--- src/rtl/tdm_frame_collector.sv ---
// -----------------------------------------------------------------------------
// tdm_frame_collector
//
// Producer side of the 16-lane summing adder interface. A single
// time-multiplexed stream of channel-tagged samples is assembled into complete
// NUM_CH x DATA_W frames. Each frame is presented on one flat bus with a
// valid/ready handshake.
//
// The block is double-buffered. A fill buffer collects the frame in progress
// while m_frame holds the last complete frame until the adder side takes it.
// With the output free, the block accepts one sample per clock with no bubbles,
// frame after frame.
//
// Ports
//   clk        in   1              rising-edge clock
//   rst_n      in   1              asynchronous active-low reset
//   s_valid    in   1              input sample valid
//   s_ready    out  1              collector can accept a sample (state != HOLD)
//   s_data     in   DATA_W         sample value
//   s_ch       in   clog2(NUM_CH)  channel tag of s_data
//   m_valid    out  1              m_frame holds a complete frame
//   m_ready    in   1              downstream accepts the frame
//   m_frame    out  NUM_CH*DATA_W  lane k = m_frame[k*DATA_W +: DATA_W]
//   seq_err    out  1              one-cycle pulse on a channel-sequence error
//   frame_cnt  out  16             frames delivered, wrapping
//   err_cnt    out  8              sequence errors, saturating at 8'hFF
// -----------------------------------------------------------------------------
module tdm_frame_collector #(
  parameter  int NUM_CH = 16,
  parameter  int DATA_W = 23,
  localparam int CH_W   = (NUM_CH > 1) ? $clog2(NUM_CH) : 1
) (
  input  logic                     clk,
  input  logic                     rst_n,
  input  logic                     s_valid,
  output logic                     s_ready,
  input  logic [DATA_W-1:0]        s_data,
  input  logic [CH_W-1:0]          s_ch,
  output logic                     m_valid,
  input  logic                     m_ready,
  output logic [NUM_CH*DATA_W-1:0] m_frame,
  output logic                     seq_err,
  output logic [15:0]              frame_cnt,
  output logic [7:0]               err_cnt
);

  // SYNC : waiting for a channel-0 sample to align on a frame boundary
  // FILL : collecting channels in order; ch_cnt is the next expected channel
  // HOLD : fill buffer complete but the output is still occupied
  typedef enum logic [1:0] {
    SYNC = 2'd0,
    FILL = 2'd1,
    HOLD = 2'd2
  } state_t;

  localparam logic [CH_W-1:0] CH_ONE  = CH_W'(1);
  localparam logic [CH_W-1:0] CH_LAST = CH_W'(NUM_CH - 1);

  state_t                          state;
  logic [CH_W-1:0]                 ch_cnt;
  logic [NUM_CH-1:0][DATA_W-1:0]   fill_buf;
  logic [NUM_CH-1:0][DATA_W-1:0]   fill_next;

  logic accept;
  logic deliver;
  logic ch_match;
  logic ch_zero;
  logic last_ch;
  logic out_free;
  logic wr_en;

  // ---------------------------------------------------------------------------
  // Handshake and decode
  // ---------------------------------------------------------------------------
  assign s_ready  = (state != HOLD);
  assign accept   = s_valid && s_ready;
  assign deliver  = m_valid && m_ready;

  // ch_cnt never exceeds NUM_CH-1, so an out-of-range tag can never match and
  // is always treated as a mismatch.
  assign ch_match = (s_ch == ch_cnt);
  assign ch_zero  = (s_ch == '0);
  assign last_ch  = (ch_cnt == CH_LAST);

  // The output register can take a new frame this cycle if it is empty or
  // its current frame is leaving.
  assign out_free = !m_valid || m_ready;

  // A sample is written into the fill buffer when it starts a frame (ch0 in
  // SYNC, or a restart ch0 in FILL) or continues the expected sequence.
  // NOTE: every signal driven from always_comb gets a default first, so no
  // path leaves it unassigned and no latch is inferred.
  always_comb begin
    wr_en = 1'b0;
    case (state)
      SYNC:    wr_en = accept && ch_zero;
      FILL:    wr_en = accept && (ch_match || ch_zero);
      default: wr_en = 1'b0;
    endcase
  end

  // Fill buffer contents including the sample accepted this cycle, so a frame
  // completed by its last channel can be copied out without an extra cycle.
  // NOTE: combinational logic uses blocking '=', clocked state uses '<='.
  always_comb begin
    fill_next = fill_buf;
    if (wr_en) begin
      fill_next[s_ch] = s_data;
    end
  end

  // NOTE: the fill buffer is pure datapath with no reset; a lane is only ever
  // read after it has been written within the current frame.
  always_ff @(posedge clk) begin
    fill_buf <= fill_next;
  end

  // ---------------------------------------------------------------------------
  // Control FSM, output register and counters
  // ---------------------------------------------------------------------------
  always_ff @(posedge clk or negedge rst_n) begin
    if (!rst_n) begin
      state     <= SYNC;
      ch_cnt    <= '0;
      m_valid   <= 1'b0;
      m_frame   <= '0;
      seq_err   <= 1'b0;
      frame_cnt <= '0;
      err_cnt   <= '0;
    end else begin
      seq_err <= 1'b0;

      // A delivered frame empties the output unless a new frame is loaded
      // below in the same cycle (later assignment takes precedence).
      if (deliver) begin
        m_valid   <= 1'b0;
        frame_cnt <= frame_cnt + 16'd1;
      end

      case (state)
        SYNC: begin
          // Non-zero tags are dropped silently while hunting for alignment.
          if (accept && ch_zero) begin
            ch_cnt <= CH_ONE;
            state  <= FILL;
          end
        end

        FILL: begin
          if (accept) begin
            if (ch_match) begin
              if (last_ch) begin
                ch_cnt <= '0;
                if (out_free) begin
                  m_frame <= fill_next;
                  m_valid <= 1'b1;
                end else begin
                  // Complete frame parked in the fill buffer; stop input.
                  state <= HOLD;
                end
              end else begin
                ch_cnt <= ch_cnt + CH_ONE;
              end
            end else begin
              seq_err <= 1'b1;
              if (err_cnt != 8'hFF) begin
                err_cnt <= err_cnt + 8'd1;
              end
              if (ch_zero) begin
                // Unexpected ch0 starts a fresh frame; lane 0 is written above.
                ch_cnt <= CH_ONE;
              end else begin
                ch_cnt <= '0;
                state  <= SYNC;
              end
            end
          end
        end

        HOLD: begin
          if (deliver) begin
            m_frame <= fill_buf;
            m_valid <= 1'b1;
            ch_cnt  <= '0;
            state   <= FILL;
          end
        end

        default: begin
          ch_cnt <= '0;
          state  <= SYNC;
        end
      endcase
    end
  end

  // A presented frame must not change or disappear until it is taken.
  a_frame_stable : assert property (
    @(posedge clk) disable iff (!rst_n)
    (m_valid && !m_ready) |=> (m_valid && $stable(m_frame))
  );

endmodule

--- config.mk ---
export PLATFORM = ihp-sg13g2
export DESIGN_NAME = tdm_frame_collector
export DESIGN_NICKNAME = d
export VERILOG_FILES = /design/src/rtl/tdm_frame_collector.sv
export SDC_FILE = /design/constraint.sdc
export NUM_CORES = 1
export LEC_CHECK = 0
export BUFFER_PORTS_ARGS = -buffer_cell sg13g2_buf_1
export CAP_MARGIN = 10
export CORE_MARGIN = 20
export CORE_UTILIZATION = 30
export CTS_BUF_LIST = sg13g2_buf_16
export CTS_CLUSTER_DIAMETER = 30
export CTS_CLUSTER_SIZE = 5
export DETAILED_ROUTE_END_ITERATION = 7
export PLACE_DENSITY_LB_ADDON = 0.2
export SETUP_SLACK_MARGIN = 0.3
export SLEW_MARGIN = 40
export SYNTH_ARGS = -nofsm -noshare
export SYNTH_HDL_FRONTEND = slang
export SYNTH_SLANG_ARGS = --single-unit
--- constraint.sdc ---
create_clock -name clk -period 4.1 [get_ports clk]
set_input_delay 0.82 -clock clk [delete_from_list [all_inputs] [get_ports clk]]
set_output_delay 0.82 -clock clk [all_outputs]
set_load 0.02 [all_outputs]
### After elaboration in Yosys (flattened, before gate mapping)

Index checks and enable logic that the tools add are counted.

| operators by class | value |
|---|---|
| multipliers | 0 |
| bitwise operators | 1 |
| reduce and logical (&&, ||, !) cells | 15 |
| add/subtract/negate cells | 3 |
| magnitude comparators | 2 |
| equal/unequal tests | 15 |
| multiplexer cells | 36 |
| shift-type cells | 0 |
| div/mod/pow operators | 0 |

Operator list:

| cell | count |
|---|---|
| 368-bit 2-to-1 mux | 6 |
| 368-bit case mux with 2 select lines | 1 |
| 368-bit bitwise mux | 1 |
| 23-bit demux with 4-bit select | 1 |
| 23-bit 2-to-1 mux | 1 |
| 4-bit 2-to-1 mux | 5 |
| 16-bit by 1-bit adder with 16-bit output (second input constant) | 1 |
| 2-bit 2-to-1 mux | 7 |
| 2-bit inequality test (second input constant) | 7 |
| 4-bit case mux with 3 select lines | 1 |
| 6-bit AND reduction | 2 |
| 1-bit 2-to-1 mux | 10 |
| 3-bit inequality test (second input constant) | 3 |
| 8-bit by 1-bit adder with 8-bit output (second input constant) | 1 |
| 8-bit inequality test (second input constant) | 1 |
| 2-bit case mux with 3 select lines | 1 |
| 1-bit logical AND | 5 |
| 4-bit by 5-bit less-than comparator with 1-bit output (second input constant) | 1 |
| 4-bit by 1-bit adder with 4-bit output (second input constant) | 1 |
| 4-bit == test | 1 |
| 4-bit == test (second input constant) | 1 |
| 4-bit by 1-bit greater-or-equal comparator with 1-bit output (second input constant) | 1 |
| 4-bit logical NOT | 1 |
| 1-bit case mux with 2 select lines | 2 |
| other kinds (9) | 10 |

| word-level totals | value |
|---|---|
| input bits | 31 |
| memories | 0 |
| memory bits (writable) | 0 |
| logic and storage cells | 95 |
| bits in latches | 0 |
| memory bits (read-only) | 0 |
| register bits after elaboration | 768 |

### Longest topological paths before layout

Gate-level depths: netlist of the first run.

| logic depth | value |
|---|---|
| word-level depth | 11 |
| mapped depth | 10 |
| gate-level depth less buffers | 7 |

### Least setup slack after synthesis of the first run

Ideal clock, no wire load.

| path | value |
|---|---|
| kind | input to register |
| start point | input port s_ch[2] |
| end point | register m_frame[100] |
| arrival time | 1.818 ns |
| setup time | 0.119 ns |
| setup slack | 2.164 ns |
| stages | 10 |
| cell sequence | buf_8 xnor2_1 nand4_1 buf_2 nor3_2 a22oi_1 buf_8 buf_16 buf_16 mux2_1 |

| between the ends | value |
|---|---|
| longest elaborated chain between the ends | 11 |
| elaborated cells between the ends (all ways) | 20 |
| those cells by class | order compare: 2; eq/ne: 2; mux: 10; reduce/logical: 6 |

RTL lines:

| element | line | RTL |
|---|---|---|
| from (decl) | 38 | `input logic [CH_W-1:0] s_ch,` |
| 4-bit by 5-bit less-than comparator with 1-bit output (implied by the code) or 4-bit by 1-bit greater-or-equal comparator with 1-bit output (tied branches) | 108 | `fill_next[s_ch] = s_data;` |
| 1-bit logical AND (implied by the code) | 108 |  |
| 23-bit 2-to-1 mux (implied by the code) | 108 |  |
| 23-bit demux with 4-bit select | 108 |  |
| 368-bit bitwise mux | 108 |  |
| 368-bit 2-to-1 mux | 107 | `if (wr_en) begin` |
| 368-bit 2-to-1 mux | 154 | `if (out_free) begin` |
| 368-bit 2-to-1 mux | 152 | `if (last_ch) begin` |
| 368-bit 2-to-1 mux | 151 | `if (ch_match) begin` |
| 368-bit 2-to-1 mux | 150 | `if (accept) begin` |
| 368-bit case mux with 2 select lines | 140 | `case (state)` |
| to (signal assigned) | 155 | `m_frame <= fill_next;` |
| to (signal assigned) | 182 | `m_frame <= fill_buf;` |
| to (decl) | 41 | `output logic [NUM_CH*DATA_W-1:0] m_frame,` |

Several ways; a longest one is shown, not always the timed one. The select of a mux whose other input is x is not followed.
A chain may end at the register's enable or synchronous reset.

### Worst setup path after layout of the first run

| path | value |
|---|---|
| start point | input port s_ch[2] |
| end point | register m_frame[276] |

The elaborated chain is that of the path after synthesis.

==> results.txt, run 1 <==
- Post-synthesis area per instance: 24.6 µm²
- Fillers: 11400
* Mean number of vias per cell: 5.74
- The first global-routing pass estimated 207000 µm of wire.
- Post-CTS setup buffer count: 0
- Hold is met by 283 ps.
- The floorplan step set the die width to 484 µm.
- Initial drt markers: 695
- Final routed wirelength across all metal layers: 146000 µm
* Class of the most critical hold timing path: reg2reg
- Fraction of layout cells with a size suffix above 1: 11.2%
* Clock insertion delay at the later pin of the skew report: 420 ps
- Final setup violation count: 0
- Summing every instance area after synthesis gives 59200 µm².
* Total number of placement rows: 116
* Ratio of total power to cell area: 346 nW/µm²
- IR analysis of the VDD net gives a maximum drop of 5.31 mV.
* Number of H-tree branching levels: 6
* Maximum achievable frequency: 357 MHz
- Final HPWL DP: 112000 µm
- The die is 484 µm tall.
* Metal4 wirelength from detailed routing: 1670 µm
- Synthesis inferred 768 register bits.
* Area added between synthesis and finish: 33.6%
- Summing internal, switching and leakage power gives 0.0273 W.
- Worst path bufs/invs: 5
- For this design, the sink count on the clock tree is 768.
- Top Family by Delay on Critical Path: buffers and inverters
- The core region is 194000 µm².
- Final worst-path setup slack: 1300 ps
- In this run the tool buffered the top-level ports with 425 buffer cells.
* Final routed DRC violation total: 0
- Uppermost layer routed: Metal4
- The max-fanout violation count came to 2.
- Detailed-route via count: 21200
- Global Route Usage Sum: 7.99%
- Critical Path Max Stage Delay: 570 ps
- Run status: complete, but fails checks
- Final period demand of the worst path: 2800 ps
- # Max-Cap Violations: 0
* Worst-path clk slew: 20 ps
- The critical path is of the in2reg type.
- Entering global routing, the biggest net connects 17 pins.
- Post-Route Setup TNS: 0 ps
- Clock Tree Buf Depth: 4
- Final critical-path share of the clock period: 68.4%
- Number of placed I/O pins: 426
- At the end of routability-driven placement, the weighted congestion stood at 0.543.
- Arrival @ worst endpoint: 3090 ps
- Violated checks: fanout limit
- The worst setup path is launched from an input port.
* Syn. warnings: 1
- The max-slew violation total from the final report is 0.
- TritonCTS buffer count: 325
- CTS-repair resized insts: 0
- Skew final: 7.17 ps
- Timing analysis after detailed placement gives a worst setup slack of 795 ps.
* Total number of tap cells: 0
- After clock tree synthesis, the flow added hold-fix buffers numbering 0.
- Residual antenna-violating net count after detailed routing: 0
- Synthesis produced 2403 cells.
- Data on the critical path is required at its endpoint by 4390 ps.
- The initial utilization of the core area, before any placement, comes to 30.4%.
- For this design, the slowest cell found on the critical path is a22oi_1.
- Unrepaired setup endpoints after global routing: false
* Slew at the pin with the worst max-slew slack: 736 ps
* Vias in the first global route: 23600
- Metal3 routed wirelength: 70600 µm
* LEAKAGE: 7900 nW
- The total count of hold-check failures in the final report is 0.
* Post-detailed-route wirelength per cell: 39.7 µm
* Worst Path Max Fanout: 8
- The die covers 234000 µm².
* Metal2 Routed Length: 74200 µm
- Kind of end point of the critical path: register
- Walking the worst path, the cells encountered are buf_1 -> xnor2_1 -> nand4_1 -> nor3_2 -> a22oi_1 -> buf_4 -> buf_1 -> buf_1 -> buf_1 -> mux2_1.
- At the end of the flow the core is filled with cells to 40.6%.
- Clock tree synthesis selected as its root buffer the cell buf_16.
* Leftover overflow at the end of global routing: 0
- CTS tree: built
- Worst slew margin relative to its limit: 70.7%
* Number of nets in the final layout: 3571
* Number of antenna violations at the first check in global routing: 2
- The most numerous cell type found on the critical path is buf_1.
- The pre-antenna-repair detailed-routing pass consisted of 5 iterations.
- Library cells used by synthesis: 31
- Sequential element share of the synthesized area: 63.6%
-- flip-flops by register name, summed over array words and instances (netlist names) --
register   flops
state          2
fill_buf     368
m_frame      368
ch_cnt         4
m_valid        1
frame_cnt     16
seq_err        1
err_cnt        8
-- cell usage after synthesis --
cell      number  area [µm²]
nor3_2         2        32.7
a21oi_1        3        27.2
buf_4         68         987
tiehi          1        7.26
and4_1         6        87.1
nand2_2        1        10.9
buf_1        128         929
nor2_1         8        58.1
nand4_1        9        98.0
or3_1          1        12.7
buf_8         11         259
buf_2         68         617
buf_16        39        1770
nor2b_1        5        45.4
and3_1         1        12.7
and2_1        16         145
nor4_2         1        21.8
nor4_1         1        10.9
a22oi_1        1        10.8
nand2b_1       3        27.2
xnor2_1       21         305
nor2b_2        1        12.7
nor3_1       348        3160
mux2_1       392        7110
o21ai_1        7        63.5
nand3_1      113        1030
xor2_1         5        72.6
nand2_1       20         145
inv_1          6        32.7
dfrbpq_1     768       37600
a21o_1       349        4430
-- path summary, 6_finish.rpt --
path,start,to,slack [ps],depth (start not counted)
max in group asynchronous,rst_n,m_frame[139],2100,6
worst max-delay path,s_ch[2],m_frame[276],1300,10
min in group asynchronous,rst_n,m_frame[313],1080,2
worst min-delay path,frame_cnt[15],frame_cnt[15],280,1
worst min register to register,frame_cnt[15],frame_cnt[15],280,1
worst max register to register,ch_cnt[0],m_frame[276],1580,9
-- power breakdown --
part	switching (W)	total, W	internal (W)
registers	0.0000606	0.0106	0.0105
logic	0.000533	0.000735	0.000202
clock network	0.00394	0.0160	0.0120
-- through the flow --
step,instances,cell area [µm²]
global placement,3213,62800
floorplan,2770,61800
detailed placement,3213,62800
CTS,3689,79000
finish,3694,79000
global route,3689,79000
-- cell families after synthesis --
| logic type | Yosys count | synth area share (%) |
|---|---|---|
| mux | 392 | 12.0 |
| xor+xnor | 26 | 0.638 |
| flops | 768 | 63.6 |
| other cells | 1 | 0.0123 |
| buf+inv | 320 | 7.77 |
| simple gates | 536 | 8.29 |
| compound gates | 360 | 7.67 |
-- layer usage --
metal,vias to the layer above,global-route usage (%)
Metal5,-,0
Metal4,0,0.109
Metal3,146,14.0
Metal2,9894,18.2
Metal1,11200,-
-- final cells by class --
type	count	area, µm²	area share [%]
Multi-Input combinational cell	1314	16900	21.4
Clock inverter	139	900	1.14
Sequential cell	768	37600	47.6
Inverter	6	32.7	0.0413
Antenna cell	5	27.2	0.0344
Tie cell	368	2670	3.38
Clock buffer	337	15300	19.3
Timing Repair Buffer	757	5560	7.03
-- placed cells by master, fill, tap and decap left out --
| cell type | instances |
|---|---|
| a21o_1 | 349 |
| a21oi_1 | 3 |
| a22oi_1 | 1 |
| and2_1 | 16 |
| and3_1 | 1 |
| and4_1 | 6 |
| antennanp | 5 |
| buf_1 | 741 |
| buf_16 | 337 |
| buf_2 | 11 |
| buf_4 | 4 |
| buf_8 | 1 |
| dfrbpq_1 | 768 |
| inv_1 | 88 |
| inv_2 | 46 |
| inv_4 | 11 |
| mux2_1 | 392 |
| nand2_1 | 20 |
| nand2_2 | 1 |
| nand2b_1 | 3 |
| nand3_1 | 113 |
| nand4_1 | 9 |
| nor2_1 | 8 |
| nor2b_1 | 5 |
| nor2b_2 | 1 |
| nor3_1 | 348 |
| nor3_2 | 2 |
| nor4_1 | 1 |
| nor4_2 | 1 |
| o21ai_1 | 7 |
| or3_1 | 1 |
| tiehi | 368 |
| xnor2_1 | 21 |
| xor2_1 | 5 |
(Power assumes the default switching activity.)
==> run 2, diff against run 1 <==
Settings changed: ABC_AREA from default to 1.
Clock period 4.1 ns to 2.9 ns, I/O delays scaled along.
==> results.txt, run 2 <==
* Run status: complete, but fails checks
* Violated checks: fanout limit
* Final HPWL DP: 113000 µm (+0.29%)
- The data arrival time of the worst path is 2390 ps (-700 ps).
- The Metal4 routed wirelength was 899 µm (-46%).
- Top cell type's share of synthesized area: 66.1% (+2.5 points)
* Std-Cell Core Area: 188000 µm² (-3.5%)
* Most frequent cells after synthesis: 768 x dfrbpq_1, 590 x nand2_1, 283 x o21ai_1
- CTS-repair resized insts: 0 (unchanged)
- The average instance area after synthesis came to 18.8 µm² (-24%).
- Main flop type after synthesis: dfrbpq_1
- Final critical-path share of the clock period: 72.8%
* Final routed wirelength across all metal layers: 148000 µm (+1.3%)
* Total number of tap cells: 0 (unchanged)
* Final setup violation count: 0 (unchanged)
* # Max-Cap Violations: 0 (unchanged)
- Area enclosed by the die boundary: 226000 µm² (-3.4%)
* Number of placed I/O pins: 426 (unchanged)
* Seq pwr share: 41.0% (+2.2 points)
- Initial drt markers: 872 (+25%)
- The floorplan die width came to 476 µm (-1.7%).
- Hold-fix buffers at CTS: 0 (unchanged)
* Post-synthesis register bit count: 768 (unchanged)
- The synthesized instance count was 3035 (+26%).
* Minimum setup slack after placement: 354 ps (-440 ps)
- The per-cell routed wire length was 32.8 µm (-17%).
- Fraction of layout cells with a size suffix above 1: 11.7% (+0.43 points)
- TritonCTS buffer count: 332 (+2.2%)
- The Yosys warning count is 1 (unchanged).
- RePlAce Congestion: 0.556 (+2.5%)
- Skew final: 12.5 ps (+5.37 ps)
- Launching element type of the critical path: input port
- Sequential element share of the synthesized area: 66.1% (+2.5 points)
* Slew at the pin with the worst max-slew slack: 716 ps (-20.4 ps)
- The vertical extent of the die is 476 µm (-1.7%).
- Number of nets in the final layout: 4415 (+24%)
* Clock insertion delay at the later pin of the skew report: 420 ps (about the same)
- Global Route Usage Sum: 8.41% (+0.41 points)
* Global-route wire length before repair: 211000 µm (+1.9%)
* Worst Path Max Fanout: 7 (-1)
- Residual antenna-violating net count after detailed routing: 0 (unchanged)
* Top Family by Delay on Critical Path: simple AND/OR/NAND/NOR gates
- The power density relative to cell area is 618 nW/µm² (+79%).
- Sorting the synthesized cells by area gives the leading types as dfrbpq_1 66%, nand2_1 7.5%, o21ai_1 4.5%.
* Metal2 Routed Length: 76800 µm (+3.5%)
- Vias in the first global route: 25500 (+8.1%)
- Metal3 routed wirelength: 70600 µm (about the same)
- The number of distinct library cell variants in the gate-level netlist after synthesis is 29 (-6.5%).
- Placed cells: 4050 (+26%)
- Clock Tree Buf Depth: 4 (unchanged)
- Number of detailed-routing iterations run before antenna repair: 4 (-1)
- The worst-case register-to-register setup slack is 830 ps (-750 ps).
- Clk Tree Root Cell: buf_16
- The final worst-path setup slack came to 788 ps (-509 ps).
- The cell leakage power came to 7370 nW (-6.7%).
- The logic gate share of total power was 13.2% (+11 points).
* Switch share: 22.3% (+5.7 points)
- Maximum number of pins on one net before global-route repair: 17 (unchanged)
- The final standard cell utilization of the core was 42.7% (+2.1 points).
- Design Power: 0.0496 W (+81%)
* Total number of placement rows: 114 (-1.7%)
* Mean number of vias per cell: 5.24 (-8.8%)
* Leftover overflow at the end of global routing: 0 (unchanged)
* Top cell by count, worst path: buf_1
- The largest registers in the layout are fill_buf (368), m_frame (368), frame_cnt (16).
* Critical Path Max Stage Delay: 250 ps (-320 ps)
- Most frequent cell after synthesis: dfrbpq_1
- Post-synthesis cell type with the largest combined area: dfrbpq_1
- Worst slew margin relative to its limit: 71.5% (+0.81 points)
* Detailed-route via count: 23700 (+12%)
- The number of filler cells placed in the layout was 11100 (-2.2%).
* Critical Path RT: 3180 ps (-1210 ps)
- The largest individual stage delay along the critical path comes from the cell nand3_1.
- Final max-slew violation count: 0 (unchanged)
- Clock power share: 45.8% (-13 points)
- The CTS H-tree depth is 6 (unchanged).
- In the layout the commonest cells are 768 x dfrbpq_1, 768 x buf_1, 590 x nand2_1.
- The path class of the tightest hold or removal check is reg2reg.
* Final hold viol count: 0 (unchanged)
- CTS sink count: 768 (unchanged)
- Critical Setup Path Class: in2reg
- Number of antenna violations at the first check in global routing: 1 (-1)
- Post-CTS setup buffer count: 0 (unchanged)
* Total of buffers placed on input and output ports: 425 (unchanged)
- STA classifies the critical path endpoint as a register.
- Max IR drop VDD: 21.4 mV (+300%)
- Derived from the worst setup path, the maximum achievable clock frequency is 473 MHz.
* Final routed DRC violation total: 0 (unchanged)
* Max-fanout violation count: 1 (-1)
- The setup TNS after final layout came to 0 ps (unchanged).
* Area added between synthesis and finish: 40.8%
* Net switching power of the design: 0.0111 W (+140%)
- CTS tree: built
- Worst path bufs/invs: 4 (-1)
* Syn Std Cell Area: 56900 µm² (-3.8%)
- Final cell count without fillers: 4529 (+23%)
- The clock transition time at the flip-flop clock pins of the worst setup and hold paths is 20 ps (about the same).
- The clock period could shrink to 2110 ps.
- The internal power of the cells came to 0.0385 W (+69%).
* Starting density of the core: 30.3% (-0.069 points)
- Traced cell by cell, the critical path runs through buf_1 -> xnor2_1 -> nand2_2 -> nor3_2 -> nand2_2 -> a21oi_2 -> buf_1 -> nand3_1 -> buf_1 -> buf_1 -> o21ai_1 -> a21oi_1.
- Unrepaired setup endpoints after global routing: false
- Inserted Diodes: 0 (-5)
## run 2: cell types whose count changed in the layout (fill, tap and decap cells not counted), sizes merged, moves of 90 or more
cell and delta:
nand2b +252, o21ai +276, inv +210, nand2 +578, buf +93, nor3 -343
nor2 +169, a21o -349, a21oi +174, mux2 -369, nand3 +90
## run 2: cell type report
type	instances	area (µm²)	area share, %
Multi-Input combinational cell	1851	15900	19.8
Tie cell	368	2670	3.33
Timing Repair Buffer	850	6580	8.21
Clock inverter	142	963	1.20
Clock buffer	337	15300	19.1
Sequential cell	768	37600	46.9
Inverter	213	1160	1.45
## run 2: worst paths after layout
check                      cells past startpoint        from           end
setup / recovery                              12     s_ch[1]   m_frame[23]
hold reg to reg                                1  err_cnt[4]    err_cnt[4]
max in group asynchronous                      4       rst_n   m_frame[56]
setup reg to reg                              11   ch_cnt[0]   m_frame[23]
hold / removal                                 1  err_cnt[4]    err_cnt[4]
min in group asynchronous                      2       rst_n  m_frame[323]
## run 2: power by group through the flow
stage	clock network, W	registers, W	logic, W
global placement	0	0.0204	0.00659
finish	0.0227	0.0203	0.00653
CTS	0.0228	0.0204	0.00669
detailed placement	0	0.0204	0.00664
global route	0.0234	0.0206	0.00734
floorplan	0	0.0213	0.00271
## run 2: cell families after synthesis
group                  after synthesis  synth area share [%]
buffers and inverters              415                  6.05
AND/OR/NAND/NOR                   1348                  19.3
XOR/XNOR                            17                 0.433
AO/OA/AOI/OAI                      463                  7.40
flip-flops                         768                  66.1
other                                1                0.0127
multiplexers                        23                 0.733
## run 2: metal layers
metal / up-vias / global-route usage, % / part of all wire [%]
Metal5: - / 0 / 0
Metal4: 0 / 0 / 0.61
Metal3: 152 / 14.6 / 48
Metal2: 10700 / 19.4 / 52
Metal1: 12900 / - / -
## run 2: stage by stage
| stage | instance area, µm² | hold slack (ps) |
|---|---|---|
| 3_3_place_gp | 63900 | 281 |
| 5_1_grt | 80100 | 299 |
| 3_5_place_dp | 63900 | 282 |
| 2_1_floorplan | 59600 | 271 |
| 6_report | 80100 | 285 |
| 4_1_cts | 80100 | 289 |
==> run 3, diff against run 2 <==
Clock period 2.9 ns to 2.2 ns, I/O delays scaled along.
==> results.txt, run 3 (synthesis gave the netlist of run 2 again) <==
- Run status: complete, but fails checks
* Violated checks: fanout limit
* Worst Path Max Fanout: 8 (+1)
- Final period demand of the worst path: 1770 ps
- Clk Tree Root Cell: buf_16
* Class of the most critical hold timing path: reg2reg
- Launching element type of the critical path: register
- Tightest hold margin: 286 ps (+1.01 ps)
* Commonest non-fill, non-tap cells in the layout: 766 x dfrbpq_1, 745 x buf_1, 590 x nand2_1
- Leftover overflow at the end of global routing: 0 (unchanged)
- The area of placed instances was 64900 µm² (+1.5%).
- Maximum achievable frequency: 566 MHz
- Number of H-tree branching levels: 6 (unchanged)
- The final antenna diode count is 0 (unchanged).
- Global Route Usage Sum: 8.54% (+0.13 points)
* Critical Setup Path Class: reg2reg
* Max-fanout violation count: 1 (unchanged)
- Residual antenna-violating net count after detailed routing: 0 (unchanged)
- The number of vias per cell is 5.23 (-0.11%).
* Number of cells on the worst hold path: 2 (+1)
* Maximum number of pins on one net before global-route repair: 17 (unchanged)
- Skew final: 10.1 ps (-2.42 ps)
- The peak ir drop on the vdd network came to 12.7 mV (-41%).
- Area enclosed by the die boundary: 226000 µm² (unchanged)
- The total count of hold-check failures in the final report came to 0 (unchanged).
- Vias in the first global route: 25800 (+0.97%)
* Final non-filler cell area: 81200 µm² (+1.3%)
- The power consumption is 0.0655 W (+32%).
- The iteration count of the initial detailed-routing pass is 5 (+1).
- Clock Tree Buf Depth: 4 (unchanged)
- Initial drt markers: 957 (+9.7%)
- The clock transition time at the flip-flop clock pins of the worst setup and hold paths came to 20 ps (about the same).
- Critical path startpoint: ch_cnt[1]
* Hold-fix buffers at CTS: 0 (unchanged)
- In this run the most critical hold path is launched from m_frame[117].
- Arrival @ worst endpoint: 2050 ps (-340 ps)
- Of the available clock period, the critical path in the final layout requires 80.3%.
- Number of antenna violations at the first check in global routing: 1 (unchanged)
- The reported max-cap violation count is 0 (unchanged).
- Reg-to-reg critical path startpoint: ch_cnt[1]
- The number of clock buffers inserted by TritonCTS came to 329 (-0.90%).
* Std-Cell Core Area: 188000 µm² (unchanged)
- Global-route wire length before repair: 214000 µm (+1.4%)
- Final routed DRC violation total: 0 (unchanged)
* CTS tree: built
* Starting density of the core: 30.3% (unchanged)
- The estimated wirelength of the detail-placed design is 114000 µm (+1.1%).
* Registers with the most flip-flops: fill_buf (368), m_frame (368), frame_cnt (16)
- Setup repair after global routing left no endpoint under its margin.
* Final max-slew violation count: 0 (unchanged)
* Most frequent standard cell in the layout excluding fill and tap cells: dfrbpq_1
* Ratio of total power to cell area: 806 nW/µm² (+30%)
- The cell leakage power is 7310 nW (-0.82%).
- The area growth from synthesis to layout is 42.6%.
- The vertical extent of the die was 476 µm (unchanged).
- The floorplan die width came to 476 µm (unchanged).
* Slew at the pin with the worst max-slew slack: 596 ps (-119 ps)
* Number of nets in the final layout: 4478 (+1.4%)
* RePlAce Congestion: 0.559 (+0.49%)
* Total of buffers placed on input and output ports: 425 (unchanged)
- Fraction of layout cells with a size suffix above 1: 13.2% (+1.5 points)
- Kind of end point of the critical path: register
* Detailed-route via count: 24100 (+1.5%)
- Final setup violation count: 0 (unchanged)
- The worst slew margin relative to its limit was 76.2% (+4.8 points).
- Clock insertion delay at the later pin of the skew report: 420 ps (about the same)
* Total number of tap cells: 0 (unchanged)
- Critical Path RT: 2480 ps (-700 ps)
- CTS sink count: 768 (unchanged)
* Number of placed I/O pins: 426 (unchanged)
- Reg2Reg Depth: 12 (+1)
- Final routed wirelength across all metal layers: 151000 µm (+1.8%)
* Post-Route Setup TNS: 0 ps (unchanged)
- The total number of placement rows came to 114 (unchanged).
- The per-cell routed wire length is 32.8 µm (+0.18%).
-- run 3: changes by cell type in the layout (fill, tap and decap cells not counted) --
cell / previous run / this run
buf_2: 52 / 91
buf_4: 19 / 56
buf_1: 768 / 745
inv_1: 277 / 298
buf_8: 11 / 23
inv_2: 64 / 55
inv_4: 14 / 10
dfrbpq_1: 768 / 766
dfrbpq_2: 0 / 2
buf_16: 337 / 338
-- run 3: report_power, final --
group	switching, W	total [W]	internal (W)
Sequential	0.00154	0.0268	0.0253
Clock	0.00744	0.0299	0.0225
Combinational	0.00564	0.00872	0.00308
-- run 3: critical path, stage by stage, from the launching register on --
cell and delay, ps:
dfrbpq_2 190, xnor2_1 100, nand2_2 70, nor3_2 120
buf_1 110, nand3b_1 90, a21oi_1 130, buf_8 130
buf_2 140, buf_1 190, buf_1 200, nor2_1 60
a21oi_1 80
-- run 3: final timing paths --
path | slack, ps | end
worst max-delay path | 430 | m_frame[223]
worst min-delay path | 290 | m_frame[117]
worst max register to register | 430 | m_frame[223]
worst min register to register | 290 | m_frame[117]
max in group asynchronous | 1070 | m_frame[217]
min in group asynchronous | 730 | m_frame[95]
-- run 3: through the flow --
| step | std cells | setup WS [ps] | utilization, % |
|---|---|---|---|
| CTS | 4596 | 309 | 43.2 |
| finish | 4603 | 433 | 43.3 |
| global placement | 4108 | -79.9 | 34.6 |
| detailed placement | 4109 | -72.7 | 34.6 |
| global route | 4603 | 288 | 43.3 |
| floorplan | 3402 | 478 | - |
-- run 3: timing repair --
item / in CTS / in global routing
setup buffers: 0 / 7
gates resized for setup: 1 / 11
setup endpoints to repair: 22 / 219
pin swaps: 0 / 7
-- run 3: final cells by class --
| cell class | count | area (µm²) |
|---|---|---|
| inverter | 213 | 1160 |
| tie | 368 | 2670 |
| clock buffer | 337 | 15300 |
| timing repair buffer | 916 | 7630 |
| sequential | 768 | 37600 |
| multi-input combinational | 1851 | 15900 |
| fill | 11100 | 106000 |
| clock inverter | 150 | 969 |
-- run 3: layer usage --
metal   routed length, µm  vias to the layer above  track usage, %  part of all wire [%]
Metal1                  -                    13000               -                     -
Metal2              77700                    10900            19.6                    51
Metal3              72300                      163            14.9                    48
Metal4               1060                        2               0                  0.70
Metal5                 14                        -               0                0.0093
